## src/rtl/mux_scan_ctrl_if.sv

```systemverilog
// mux_scan_ctrl_if
//   Bundles the sequencer's request/data/mux/status signals.
//   master : the requesting side plus the external 8:1 mux (drives start,
//            data_in, mux_y; observes everything else).
//   slave  : the mux_scan_ctrl sequencer itself.
//   Signals:
//     start, data_in[7:0]  scan request and the word to serialize
//     mux_y                output y of the external 8:1 mux
//     mux_in[7:0], sel[2:0] registered data bus and select toward the mux
//     busy, done           activity flag and one-cycle completion pulse
//     ser_out, ser_valid   LSB-first serial stream and its qualifier
//     cap_word[7:0], err   word rebuilt from mux_y and sticky mismatch flag
interface mux_scan_ctrl_if;
   logic       start;
   logic [7:0] data_in;
   logic       mux_y;
   logic [7:0] mux_in;
   logic [2:0] sel;
   logic       busy;
   logic       ser_out;
   logic       ser_valid;
   logic [7:0] cap_word;
   logic       done;
   logic       err;

   modport master (
      output start, data_in, mux_y,
      input  mux_in, sel, busy, ser_out, ser_valid, cap_word, done, err
   );

   modport slave (
      input  start, data_in, mux_y,
      output mux_in, sel, busy, ser_out, ser_valid, cap_word, done, err
   );
endinterface

```

## src/rtl/mux_scan_ctrl.sv

```systemverilog
// mux_scan_ctrl
//   Upstream sequencer for the 8:1 mux (always_8_1mux). On an accepted start
//   it latches data_in onto the mux data bus, steps the select 0..7 one per
//   clock, samples mux_y back each cycle and emits it as an LSB-first serial
//   stream, rebuilds the word in cap_word and sets a sticky err on any
//   disagreement between mux_y and the bit that should have been selected.
//   Ports:
//     clk    rising-edge clock
//     reset  asynchronous, active-high reset
//     bus    mux_scan_ctrl_if.slave (start, data_in, mux_y in; mux_in, sel,
//            busy, ser_out, ser_valid, cap_word, done, err out)
//   Parameters: N_CH (=8) mux channels, SEL_W (=log2(N_CH)) select width.
//   Optional build macro MUX_SCAN_PARITY_EN: appends one PARITY cycle after
//   the scan that emits even parity of cap_word on ser_out, delaying done.
module mux_scan_ctrl #(
   parameter int N_CH  = 8,
   parameter int SEL_W = 3
) (
   input logic            clk,
   input logic            reset,
   mux_scan_ctrl_if.slave bus
);

   typedef enum logic [1:0] {
      S_IDLE,
      S_SCAN,
      S_PARITY,
      S_DONE
   } state_t;

   state_t state, state_nxt;
   logic   last_sel;
   logic   busy_c;
   logic   done_c;

   assign last_sel = (bus.sel == SEL_W'(N_CH - 1));

   always_ff @(posedge clk or posedge reset) begin
      if (reset) state <= S_IDLE;
      else       state <= state_nxt;
   end

   always_comb begin
      state_nxt = state;
      busy_c    = 1'b1;
      done_c    = 1'b0;
      case (state)
         S_IDLE: begin
            busy_c = 1'b0;
            if (bus.start) state_nxt = S_SCAN;
         end
         S_SCAN: begin
            if (last_sel) begin
`ifdef MUX_SCAN_PARITY_EN
               state_nxt = S_PARITY;
`else
               state_nxt = S_DONE;
`endif
            end
         end
         S_PARITY: state_nxt = S_DONE;
         S_DONE: begin
            done_c    = 1'b1;
            state_nxt = S_IDLE;
         end
         default: state_nxt = S_IDLE;
      endcase
   end

   assign bus.busy = busy_c;
   assign bus.done = done_c;

   always_ff @(posedge clk or posedge reset) begin
      if (reset) begin
         bus.mux_in    <= '0;
         bus.sel       <= '0;
         bus.ser_out   <= 1'b0;
         bus.ser_valid <= 1'b0;
         bus.cap_word  <= '0;
         bus.err       <= 1'b0;
      end else begin
         case (state)
            S_IDLE: begin
               bus.ser_valid <= 1'b0;
               if (bus.start) begin
                  bus.mux_in   <= bus.data_in;
                  bus.sel      <= '0;
                  bus.cap_word <= '0;
                  bus.err      <= 1'b0;
               end
            end
            S_SCAN: begin
               bus.ser_out           <= bus.mux_y;
               bus.ser_valid         <= 1'b1;
               bus.cap_word[bus.sel] <= bus.mux_y;
               // Case inequality so an X/Z on mux_y also flags a mismatch.
               if (bus.mux_y !== bus.mux_in[bus.sel]) bus.err <= 1'b1;
               // sel parks on the last channel rather than wrapping.
               if (!last_sel) bus.sel <= bus.sel + SEL_W'(1);
            end
            S_PARITY: begin
               bus.ser_out   <= ^bus.cap_word;
               bus.ser_valid <= 1'b1;
            end
            S_DONE: begin
               bus.ser_valid <= 1'b0;
            end
            default: begin
               bus.ser_valid <= 1'b0;
            end
         endcase
      end
   end

endmodule
```

## src/flat_wrapper.sv

```systemverilog
// flat-port wrapper written by rule: the top's interface ports become plain ports
module mux_scan_ctrl_flat 
#(
   parameter int N_CH  = 8,
   parameter int SEL_W = 3
)
  (clk, reset, bus_start, bus_data_in, bus_mux_y, bus_mux_in, bus_sel, bus_busy, bus_ser_out, bus_ser_valid, bus_cap_word, bus_done, bus_err);
  mux_scan_ctrl_if bus_i ();
  input logic clk;
  input logic reset;
  input wire logic [$bits(bus_i.start)-1:0] bus_start;
  input wire logic [$bits(bus_i.data_in)-1:0] bus_data_in;
  input wire logic [$bits(bus_i.mux_y)-1:0] bus_mux_y;
  output wire logic [$bits(bus_i.mux_in)-1:0] bus_mux_in;
  output wire logic [$bits(bus_i.sel)-1:0] bus_sel;
  output wire logic [$bits(bus_i.busy)-1:0] bus_busy;
  output wire logic [$bits(bus_i.ser_out)-1:0] bus_ser_out;
  output wire logic [$bits(bus_i.ser_valid)-1:0] bus_ser_valid;
  output wire logic [$bits(bus_i.cap_word)-1:0] bus_cap_word;
  output wire logic [$bits(bus_i.done)-1:0] bus_done;
  output wire logic [$bits(bus_i.err)-1:0] bus_err;
  assign bus_i.start = bus_start;
  assign bus_i.data_in = bus_data_in;
  assign bus_i.mux_y = bus_mux_y;
  assign bus_mux_in = bus_i.mux_in;
  assign bus_sel = bus_i.sel;
  assign bus_busy = bus_i.busy;
  assign bus_ser_out = bus_i.ser_out;
  assign bus_ser_valid = bus_i.ser_valid;
  assign bus_cap_word = bus_i.cap_word;
  assign bus_done = bus_i.done;
  assign bus_err = bus_i.err;
  mux_scan_ctrl #(.N_CH(N_CH), .SEL_W(SEL_W)) u_core (.clk(clk), .reset(reset), .bus(bus_i));
endmodule
```

## config.mk

```make
export PLATFORM = ihp-sg13g2
export DESIGN_NAME = mux_scan_ctrl_flat
export DESIGN_NICKNAME = d
export VERILOG_FILES = /design/src/rtl/mux_scan_ctrl_if.sv /design/src/rtl/mux_scan_ctrl.sv /design/src/flat_wrapper.sv
export SDC_FILE = /design/constraint.sdc
export NUM_CORES = 1
export LEC_CHECK = 0
export ABC_AREA = 1
export BUFFER_PORTS_ARGS = -buffer_cell sg13g2_buf_2
export CAP_MARGIN = 25
export CORE_UTILIZATION = 50
export DETAILED_ROUTE_END_ITERATION = 10
export PLACE_DENSITY_LB_ADDON = 0.05
export REMOVE_ABC_BUFFERS = 1
export SYNTH_ARGS = -nofsm -noshare
export SYNTH_HDL_FRONTEND = slang
export SYNTH_SLANG_ARGS = --single-unit
export TNS_END_PERCENT = 100
```

## constraint.sdc

```tcl
create_clock -name clk -period 0.9 [get_ports clk]
set_input_delay 0.18 -clock clk [delete_from_list [all_inputs] [get_ports clk]]
set_output_delay 0.18 -clock clk [all_outputs]
set_load 0.05 [all_outputs]
```

* After elaboration in Yosys (flattened, before gate mapping)
Cells that the tools add are included.
** Word-level totals
- Output and inout bits :: 24
- ROM bits :: 0
- Memories :: 0
- Word-level logic and storage cells :: 51
- RAM bits :: 0
- Input port bits :: 12
- Bits in registers :: 24
- Bits in latches :: 0
** Operators by class
- Shift operators :: 0
- Divide/modulo/power cells :: 0
- $add $sub $neg :: 1
- Bitwise gates (word level) :: 0
- Multiply operators :: 0
- Mux-type cells :: 20
- Order comparisons :: 2
- Equality and inequality tests :: 9
- Reductions and logical operators :: 12
** Operators by type and width (count)
- one-hot mux 8 bit (2 select lines) :: 1
- bitwise mux 8 bit :: 1
- two-way mux 8 bit :: 1
- one-hot mux 2 bit (4 select lines) :: 1
- parity 8 bit :: 1
- two-way mux 1 bit :: 6
- two-way mux 3 bit :: 2
- one-hot mux 1 bit (2 select lines) :: 3
- one-hot mux 3 bit (2 select lines) :: 1
- AND reduction 2 bit :: 3
- AND reduction 3 bit :: 2
- equality test 2 bit (second input constant) :: 2
- less-than comparator 3 x 4 -> 1 bit (second input constant) :: 1
- two-way mux 2 bit :: 2
- inequality test 2 x 1 -> 1 bit (second input constant) :: 2
- inequality test 2 bit (second input constant) :: 2
- nonzero test 2 bit :: 2
- OR reduction 2 bit :: 2
- adder 3 x 1 -> 3 bit (second input constant) :: 1
- binary-select mux 1 bit (select 3 bit) :: 1
- demux 1 bit (select 3 bit) :: 1
- equality test 3 bit (second input constant) :: 1
- >= comparator 3 x 1 -> 1 bit (second input constant) :: 1
- equality test 2 x 1 -> 1 bit (second input constant) :: 1
- 3 further kinds :: 3

* Depth between registers and ports, before layout
Gate-level depths: netlist of the first run.
- Word-level depth :: 6
- Mapped depth :: 9
- Depth with buffers taken out :: 9

* Worst setup path after synthesis of the first run
No wires, ideal clock.
- Path type :: reg-to-reg
- Start point :: register u_core.bus.sel[2] (netlist name)
- End point :: register u_core.bus.err (netlist name)
- Data arrival time :: 903 ps
- Buffers on the path :: 1
- Clock period less this slack :: 1022 ps
- Slack :: -122 ps
- Cell stages (with the launch flop) :: 10
- Setup time :: 119 ps
- Required time :: 781 ps
- Cells stage by stage :: dfrbpq_1 -> buf_16 -> nor2b_2 -> nand2_2 -> nand2_2 -> nor2_2 -> nand3_1 -> nand2_1 -> nand2_1 -> nand2_1
** Between the ends
- Cells in the longest elaborated chain, start to end :: 5
** Ends and longest elaborated chain
- binary-select mux 1 bit (select 3 bit) :: line mux_scan_ctrl.sv:97 : if (bus.mux_y !== bus.mux_in[bus.sel]) bus.err <= 1'b1;
- two-way mux 1 bit (implied by the code) :: line mux_scan_ctrl.sv:97
- !== test 1 bit :: line mux_scan_ctrl.sv:97
- inequality test 2 x 1 -> 1 bit (no line)
- AND reduction 3 bit (no line)
Every way passes these cells. The select of a mux whose other input is x is not followed.
A chain may end at the register's enable or synchronous reset.

* Worst setup path in the final report of the first run
- Start point :: register u_core.state[1]
- End point :: register u_core.bus.cap_word[0] (netlist name)
** Between the ends
- Cells in the longest elaborated chain, start to end :: 3
- Elaborated cells on any way between the ends :: 6
- Those cells by class :: eq/ne: 2; mux: 1; reduce/logical: 3
** Ends and longest elaborated chain
- start: declaration :: line mux_scan_ctrl.sv:31 : state_t state, state_nxt;
- start signal: assignment :: line mux_scan_ctrl.sv:40 : else state <= state_nxt;
- equality test 2 x 1 -> 1 bit / logical NOT 2 bit (equally long branches) :: line mux_scan_ctrl.sv:82 : case (state)
- nonzero test 2 bit (no line) / inequality test 2 bit (equally long branches)
- AND reduction 2 bit (no line)
Several ways; a longest one is shown, not always the timed one.

==> flow_metrics.tcl, run 1 <==
set metrics [dict create \
    io_buffers 35 \
    tightest_slew_ns 0.212 \
    holdCritPathClass "input pin to flip-flop" \
    crit_chain "nor2_1 > inv_1 > nor2_2 > inv_2 > buf_2 > nand3_1 > o21ai_1" \
    drv_slew 0 \
    clock_sinks 24 \
    power_density_mw_per_mm2 1980 \
    cpPeakStageDelay_ns 0.22 \
    fin_nets 195 \
    ys_ff_latch 24 \
    ys_warn_count 1 \
    ys_top_cells_by_count "24 x dfrbpq_1, 21 x nand3_1, 17 x nand2_1" \
    num_vias 965 \
    rows 17 \
    dr.pass1.iters 3 \
    grt-ovfl-total 0 \
    vdd_drop_max_mv 12.8 \
    io_pins 36 \
    setup_tns_ns 0 \
    finalSetupViolCount 0 \
    fin_crit_sh_pct 96.6 \
    fmax_ghz 1.15 \
    drc 0 \
    crit-reg2reg-launch "u_core.state[1]$_DFFE_PP0P_" \
    power.leakage_nw 112 \
    synth_cells 125 \
    cp_slowest_cell "dfrbpq_2" \
    die_w_um 101 \
    cp-start-kind "flip-flop" \
    dpl.hpwl_um 3140 \
    drt_wl_total_um 3990 \
    n_antenna_cell 0 \
    synthFlopType "dfrbpq_1" \
    r2r_cells 7 \
    hold_violations 0 \
    ant_nets 0 \
    h-tree-depth 2 \
    finalCriticalPeriod_ns 0.870 \
    synth_top_area_share_pct 53.2 \
    min_path_cells 2 \
    min_delay_worst_endpoint "u_core.bus.mux_in[7]$_DFFE_PP0P_" \
    cts_buffers 5 \
    grt_pass1_vias 955 \
    groute.usage.overall_pct 5.56 \
    drv_cap 0 \
    required_ns 0.98 \
    yosysMostFrequentCell "dfrbpq_1" \
    cts.clk_slew.worst_paths_ns 0.07 \
    die_area_mm2 0.0103 \
    syn_to_final_growth_pct 23.7 \
    grt_pass1_wl_um 6280 \
    syn_area_mm2 0.00221 \
    worstPathArrival_ns 0.95 \
    end_kind "flip-flop" \
    r2r-end "u_core.bus.cap_word[0]$_DFFE_PP0P_" \
    ys_top_cells_by_area "dfrbpq_1 53%, nand3_1 8.6%, mux2_1 6.6%" \
    layout-drive-gt1-share_pct 38.7 \
    power.total_mw 5.42 \
    vias_per_cell 5.33 \
    grt_max_degree 9 \
    core-area_mm2 0.00423 \
    wl_per_cell_um 22.0 \
    root_buffer "buf_2" \
    cts-hold-fix-buffers 0 \
    setup.worst_path.class "flip-flop to flip-flop" \
    taps 0 \
    skew_ns 0.0105 \
    relSlewSlack_pct 91.6 \
    cts_tree "done" \
    yosysSeqAreaShare_pct 53.2 \
    start_util_pct 52.3 \
    avgSynthCellArea_um2 17.7 \
    insertion_delay_ns 0.20 \
    path_max_fanout 8 \
    rsz0062_at_grt "true" \
    gp_congestion 0.509 \
    rrSetupSlack_ns 0.03 \
    status "completed" \
    clockBufferDepth 2 \
    fp.dieH_um 101 \
    ys_types 19 \
    yosysTopAreaCell "dfrbpq_1" \
    drtIter0Drc 57 \
    grt_antenna_before_repair 0 \
    hp-start "bus_data_in[7]" \
    drv_fanout 0 \
]
-- repair_timing --
| item | CTS | global route |
|---|---|---|
| setup buffers | 0 | 5 |
| setup endpoints to repair | 2 | 24 |
| cloned | 0 | 0 |
| gates resized for setup | 3 | 11 |
| pin swaps | 0 | 7 |
-- per-layer routing --
layer	GRT usage (%)	vias up	wire length [um]
Metal1	-	547	-
Metal2	15.5	403	2270
Metal3	7.81	15	1640
Metal5	0	-	0
Metal4	0	0	73
-- worst max-delay path: cells and delay by family, from the launching register on --
family                 cells  cell delay, ns
AND/OR/NAND/NOR            3            0.26
flip-flops                 1            0.22
buffers and inverters      3            0.22
AO/OA/AOI/OAI              1            0.06
-- flip-flops by register name, summed over array words and instances (netlist names) --
signal	count
u_core.bus.ser_out	1
u_core.state	2
u_core.bus.err	1
u_core.bus.mux_in	8
u_core.bus.sel	3
u_core.bus.ser_valid	1
u_core.bus.cap_word	8
-- area by class of cell --
| cell class | count | area [um^2] |
|---|---|---|
| fill | 214 | 1490 |
| clock buffer | 5 | 45.4 |
| sequential | 24 | 1180 |
| inverter | 13 | 83.5 |
| multi-input combinational | 85 | 880 |
| timing repair buffer | 54 | 541 |
-- placed cells by master (no fill, tap or decap) --
cell,n
buf_2,39
nand3_1,21
dfrbpq_1,20
nand2_1,17
o21ai_1,13
buf_1,13
nor2_2,9
inv_1,8
mux2_1,8
xnor2_1,5
inv_2,4
nand2_2,4
buf_8,4
dfrbpq_2,4
buf_4,3
nor2_1,2
a21oi_1,2
xor2_1,2
inv_4,1
nor2b_2,1
a21oi_2,1
-- cell families after synthesis --
logic type / synth area share [%]
simple gates: 21.5
flops: 53.2
compound gates: 6.82
buf+inv: 7.23
mux: 6.57
xor+xnor: 4.60
-- power by group --
part,switching [mW],internal [mW]
Clock,0.207,0.111
Combinational,1.68,1.01
Sequential,0.277,2.14
-- how the worst max path moves through the flow --
stage                                               to                           from  slack (ns)  depth (start not counted)
global placement            u_core.bus.err$_DFFE_PP0P_  u_core.bus.sel[0]$_DFFE_PP0P_        0.04                          9
global route        u_core.bus.cap_word[2]$_DFFE_PP0P_    u_core.state[1]$_DFFE_PP0P_       -0.04                          7
finish              u_core.bus.cap_word[0]$_DFFE_PP0P_    u_core.state[1]$_DFFE_PP0P_        0.03                          7
CTS                                           bus_busy    u_core.state[1]$_DFFE_PP0P_       0.008                          3
floorplan                u_core.bus.sel[0]$_DFFE_PP0P_    u_core.state[1]$_DFFE_PP0P_       -0.16                          6
detailed placement          u_core.bus.err$_DFFE_PP0P_  u_core.bus.sel[0]$_DFFE_PP0P_        0.01                          9
-- stage by stage --
stage          instance area (um^2)  utilization [%]  instances  hold WS (ns)  worst slack, ns
2_1_floorplan                  2130                -        122         0.306           -0.157
4_1_cts                        2650             62.6        176         0.158          0.00845
5_1_grt                        2730             64.7        181         0.141          -0.0444
6_report                       2730             64.7        181         0.164           0.0304
3_5_place_dp                   2590             61.4        171         0.309           0.0110
3_3_place_gp                   2590             61.4        171         0.308           0.0426
No activity file was read; power rests on OpenSTA's default activity.
==> inputs of run 2 (changes only) <==
MAX_ROUTING_LAYER = Metal4   (was default)
SKIP_CTS_REPAIR_TIMING = 1   (was default)
==> run 2 against run 1 <==
Critical path depth fell by 2. Sequential cell count did not move. Final area rose by 0.20%. Wire length fell by 0.73%. First-iteration DRC count fell by 32%. Clock power barely moved. Die area did not move. Power barely moved. Via count rose by 2.3%. Combinational power barely moved. Final cell count did not move. Sequential power barely moved.
==> flow_metrics.tcl, run 2 (synthesis results as in run 1) <==
set metrics [dict create \
    io_buffers 35 \
    vdd_drop_max_mv 12.8 \
    fin_crit_sh_pct 96.8 \
    h-tree-depth 2 \
    cp-start-kind "flip-flop" \
    mostFrequentLayoutCells "38 x buf_2, 21 x nand3_1, 20 x dfrbpq_1" \
    dpl.hpwl_um 3140 \
    power.leakage_nw 112 \
    finalCriticalPeriod_ns 0.871 \
    vias_per_cell 5.45 \
    cp.buffers_inverters 2 \
    die_area_mm2 0.0103 \
    crit_chain "nor2_1 > inv_1 > nor2_2 > buf_8 > mux2_1" \
    hold_slack_ns 0.163 \
    status "completed" \
    cts_tree "done" \
    drt_wl_total_um 3960 \
    drv_cap 0 \
    clock_sinks 24 \
    n_fill_cell 213 \
    fmax_ghz 1.15 \
    setup.worst_path.class "flip-flop to flip-flop" \
    taps 0 \
    relSlewSlack_pct 91.6 \
    layout-drive-gt1-share_pct 38.7 \
    rows 17 \
    power.total_mw 5.42 \
    num_vias 987 \
    holdCritPathClass "input pin to flip-flop" \
    n_antenna_cell 0 \
    post-route-cell-area_mm2 0.00274 \
    cp_slowest_cell "dfrbpq_2" \
    crit_family "flip-flops" \
    skew_ns 0.0110 \
    rsz0062_at_grt "true" \
    wl_per_cell_um 21.9 \
    grt_pass1_wl_um 6270 \
    fp.dieH_um 101 \
    drc 0 \
    end_kind "flip-flop" \
    drv_fanout 0 \
    die_w_um 101 \
    regArea_mm2 0.00118 \
    io_pins 36 \
    reg.largest.list "u_core.bus.cap_word x8, u_core.bus.mux_in x8, u_core.bus.sel x3" \
    dr.pass1.iters 4 \
    placed_area_mm2 0.00259 \
    groute.usage.overall_pct 7.75 \
    finalSetupViolCount 0 \
    path_max_fanout 8 \
    cpPeakStageDelay_ns 0.22 \
    power_density_mw_per_mm2 1980 \
    grt-ovfl-total 0 \
    fin_nets 195 \
    clockBufferDepth 2 \
    required_ns 0.98 \
    insertion_delay_ns 0.20 \
    grt_pass1_vias 967 \
    root_buffer "buf_2" \
    cts_buffers 5 \
    syn_to_final_growth_pct 24.0 \
    cts.clk_slew.worst_paths_ns 0.07 \
    drv_slew 0 \
    start_util_pct 52.3 \
    gp_congestion 0.634 \
    hold_violations 0 \
    worstPathArrival_ns 0.95 \
    tightest_slew_ns 0.210 \
    multi_input_area_um2 880 \
    layout_commonest_cell "buf_2" \
    ant_nets 0 \
    drtIter0Drc 39 \
    grt_antenna_before_repair 0 \
    core-area_mm2 0.00423 \
    grt_max_degree 9 \
]
-- run 2: changes by cell type in the layout (fill, tap and decap cells not counted) --
| cell | before | now |
|---|---|---|
| buf_2 | 39 | 38 |
| buf_4 | 3 | 4 |
-- run 2: power breakdown --
group          total, mW  switching, mW  internal [mW]
clock network      0.320          0.209          0.111
registers           2.41          0.275           2.14
logic               2.68           1.67           1.01
total               5.42           2.16           3.26
-- run 2: worst register-to-register path, stage by stage, from the launching register on --
cell and delay (ns):
dfrbpq_2 0.22, nor2_1 0.08, inv_1 0.07, nor2_2 0.12, buf_8 0.12, mux2_1 0.15
-- run 2: final timing paths --
check	slack, ns	cells after the start	start	to
hold reg to reg	0.32	2	u_core.bus.cap_word[6]$_DFFE_PP0P_	u_core.bus.cap_word[6]$_DFFE_PP0P_
setup reg to reg	0.03	5	u_core.state[1]$_DFFE_PP0P_	u_core.bus.mux_in[6]$_DFFE_PP0P_
min in group asynchronous	0.23	2	reset	u_core.bus.mux_in[3]$_DFFE_PP0P_
max in group asynchronous	0.37	3	reset	u_core.bus.mux_in[6]$_DFFE_PP0P_
setup / recovery	0.03	5	u_core.state[1]$_DFFE_PP0P_	u_core.bus.mux_in[6]$_DFFE_PP0P_
hold / removal	0.16	2	bus_data_in[7]	u_core.bus.mux_in[7]$_DFFE_PP0P_
-- run 2: layout make-up --
class | instances | share of cell area, %
clock buffers | 5 | 1.66
multi-input cells | 85 | 32.1
flip-flops and latches | 24 | 43.2
inverters | 13 | 3.05
repair buffers | 54 | 19.9
-- run 2: metrics by stage --
| step | setup TNS (ns) | setup slack, ns | cells | util [%] |
|---|---|---|---|---|
| CTS | -0.0422 | -0.0240 | 176 | 62.4 |
| finish | 0 | 0.0289 | 181 | 64.8 |
| detailed placement | 0 | 0.0110 | 171 | 61.4 |
| floorplan | -2.34 | -0.157 | 122 | - |
| global route | -0.357 | -0.0395 | 181 | 64.8 |
| global placement | 0 | 0.0426 | 171 | 61.4 |
-- run 2: metal layers --
layer / wire (um) / vias up / part of all wire (%) / GRT usage (%)
Metal4: 125 / 0 / 3.2 / 0
Metal2: 2190 / 418 / 55 / 15.4
Metal5: 0 / - / 0 / -
Metal1: - / 548 / - / -
Metal3: 1640 / 21 / 41 / 7.81
==> inputs of run 3 (changes only) <==
ABC_AREA = default   (was 1)
clock period = 0.85 ns   (was 0.9 ns; I/O delays follow)
==> run 3 against run 2 <==
Wire length increased by 20%. Die area grew 0.97%. The flow now finishes with violations (negative setup slack). Synthesized cell count down 4.8%. Sequential share of layout area is 5.2 points lower. Critical path depth decreased by 1. Clock skew decreased by 0.0036 ns. Final cell count grew 8.8%. Critical endpoint is now bus_done. Non-clock buffer count grew 23. Via count increased by 11%. Clock power is 6.2% higher. Largest cell class unchanged. Synthesized area is 1.5% higher. Highest routed layer unchanged.
==> flow_metrics.tcl, run 3 <==
set metrics [dict create \
    drtIter0Drc 94 \
    end_kind "output pin" \
    wl_per_cell_um 24.1 \
    ys_top_cells_by_area "dfrbpq_1 52%, mux2_1 8.1%, nand3_1 4.9%" \
    insertion_delay_ns 0.20 \
    io_buffers 35 \
    drv_slew 0 \
    syn_to_final_growth_pct 39.8 \
    drv_fanout 0 \
    skew_ns 0.00731 \
    rows 17 \
    grt_antenna_before_repair 0 \
    clockBufferDepth 2 \
    grt_max_degree 9 \
    yosysMostFrequentCell "dfrbpq_1" \
    grt-ovfl-total 0 \
    syn_area_mm2 0.00224 \
    cts_tree "done" \
    n_fill_cell 186 \
    groute.usage.overall_pct 8.75 \
    rsz0062_at_grt "true" \
    power.total_mw 6.46 \
    core-area_mm2 0.00426 \
    power.leakage_nw 97.1 \
    cts.clk_slew.worst_paths_ns 0.07 \
    dpl.hpwl_um 3620 \
    hold_violations 0 \
    worst_slack_ns -0.0960 \
    layout_commonest_cell "buf_2" \
    worstPathArrival_ns 0.78 \
    yosysSeqAreaShare_pct 52.5 \
    relSlewSlack_pct 90.7 \
    yosysTopAreaCell "dfrbpq_1" \
    drt_wl_total_um 4750 \
    vias_per_cell 5.55 \
    power_density_mw_per_mm2 2060 \
    violations "negative setup slack" \
    fin_nets 211 \
    taps 0 \
    synth_cells 119 \
    fmax_ghz 1.06 \
    synth_top_area_share_pct 52.5 \
    die_area_mm2 0.0104 \
    grt-busiest-layer "Metal2" \
    required_ns 0.68 \
    finalCriticalPeriod_ns 0.946 \
    cts_buffers 5 \
    reg.largest.list "u_core.bus.cap_word x8, u_core.bus.mux_in x8, u_core.bus.sel x3" \
    post-route-cell-area_mm2 0.00313 \
    fin_crit_sh_pct 111 \
    ys_types 28 \
    setup.worst_path.class "flip-flop to output pin" \
    finalSetupViolCount 17 \
    n_antenna_cell 0 \
    synth_comb_area_leader "simple AND/OR/NAND/NOR gates" \
    grt_pass1_vias 1106 \
    drc 0 \
    synthFlopType "dfrbpq_1" \
    grt_pass1_wl_um 7210 \
    dr.pass1.iters 6 \
    grt_util_metal2_pct 16.8 \
    die_w_um 102 \
    gp_congestion 0.612 \
    use_metal4_pct 0 \
    path_max_fanout 5 \
    synth_compound_area_share_pct 11.0 \
    fp.dieH_um 102 \
    cp-start-kind "flip-flop" \
    ys_top_cells_by_count "24 x dfrbpq_1, 12 x nand3_1, 10 x mux2_1, 10 x o21ai_1, 8 x inv_1" \
    start_util_pct 52.6 \
    avgSynthCellArea_um2 18.8 \
    placed_area_mm2 0.00277 \
    mostFrequentLayoutCells "37 x buf_2, 28 x buf_1, 16 x dfrbpq_1" \
    root_buffer "buf_2" \
    num_vias 1093 \
    layout-drive-gt1-share_pct 36.0 \
    hold_slack_ns 0.163 \
    io_pins 36 \
    synthMuxAreaShare_pct 9.80 \
    grtUsagemetal3_pct 9.28 \
    holdCritPathClass "input pin to flip-flop" \
    clock_sinks 24 \
    status "complete, but fails checks" \
    vdd_drop_max_mv 17.8 \
    ys_ff_latch 24 \
    ys_warn_count 1 \
    tightest_slew_ns 0.234 \
    synthXorXnorAreaFrac_pct 4.53 \
    ant_nets 0 \
    drv_cap 0 \
    h-tree-depth 2 \
    synth_simple_gate_area_share_pct 16.5 \
]
[run 3: cell count changes after synthesis, sizes merged, moves of 4 or more]
cell	delta
nand2	-13
a21o	+4
nand3	-9
nor2	-5
inv	-4
[run 3: cell families (layout without fill, tap and decap cells)]
kind of cell | after synthesis | after routing
compound gates | 24 | 24
xor+xnor | 7 | 7
buf+inv | 13 | 91
flops | 24 | 24
mux | 11 | 11
simple gates | 40 | 40
[run 3: final timing paths]
path / start / endpoint / slack (ns) / depth (start not counted)
min in group asynchronous: reset / u_core.bus.cap_word[2]$_DFFE_PP0P_ / 0.25 / 2
max in group asynchronous: reset / u_core.bus.cap_word[0]$_DFFE_PP0P_ / 0.30 / 3
worst max-delay path: u_core.state[0]$_DFFE_PP0P_ / bus_done / -0.1 / 4
worst min register to register: u_core.bus.cap_word[0]$_DFFE_PP0P_ / u_core.bus.cap_word[0]$_DFFE_PP0P_ / 0.32 / 2
worst min-delay path: bus_data_in[2] / u_core.bus.mux_in[2]$_DFFE_PP0P_ / 0.16 / 2
worst max register to register: u_core.bus.sel[0]$_DFFE_PP0P_ / u_core.bus.err$_DFFE_PP0P_ / -0.08 / 6
[run 3: worst max-delay path: stages, from the launching register on]
cell      delay [ns]
dfrbpq_2        0.23
buf_8           0.09
buf_16          0.06
and2_2          0.11
buf_8           0.09
[run 3: area by class of cell]
cell class | count | area (um^2) | share of cell area, %
timing repair buffer | 77 | 893 | 28.5
inverter | 9 | 50.8 | 1.62
sequential | 24 | 1190 | 38.0
clock buffer | 5 | 45.4 | 1.45
multi-input combinational | 82 | 954 | 30.5
[run 3: per-stage QoR]
step | worst slack, ns | setup TNS (ns) | instances | utilization, %
finish | -0.0960 | -0.702 | 197 | 73.6
global route | -0.167 | -2.03 | 197 | 73.6
CTS | -0.236 | -1.28 | 191 | 66.2
detailed placement | -0.124 | -0.440 | 186 | 65.1
global placement | -0.0700 | -0.175 | 186 | 65.1
floorplan | -0.344 | -1.23 | 115 | -
[run 3: power by group]
group,switching (mW),internal [mW]
Combinational,1.90,1.69
Sequential,0.270,2.26
Clock,0.222,0.118
Total,2.40,4.07
[run 3: per-layer routing]
layer   vias up  wire length [um]  part of all wire [%]
Metal1      595                 -                     -
Metal2      472              2620                    55
Metal3       26              1980                    42
Metal4        0               150                   3.2
Metal5        -                 0                     0
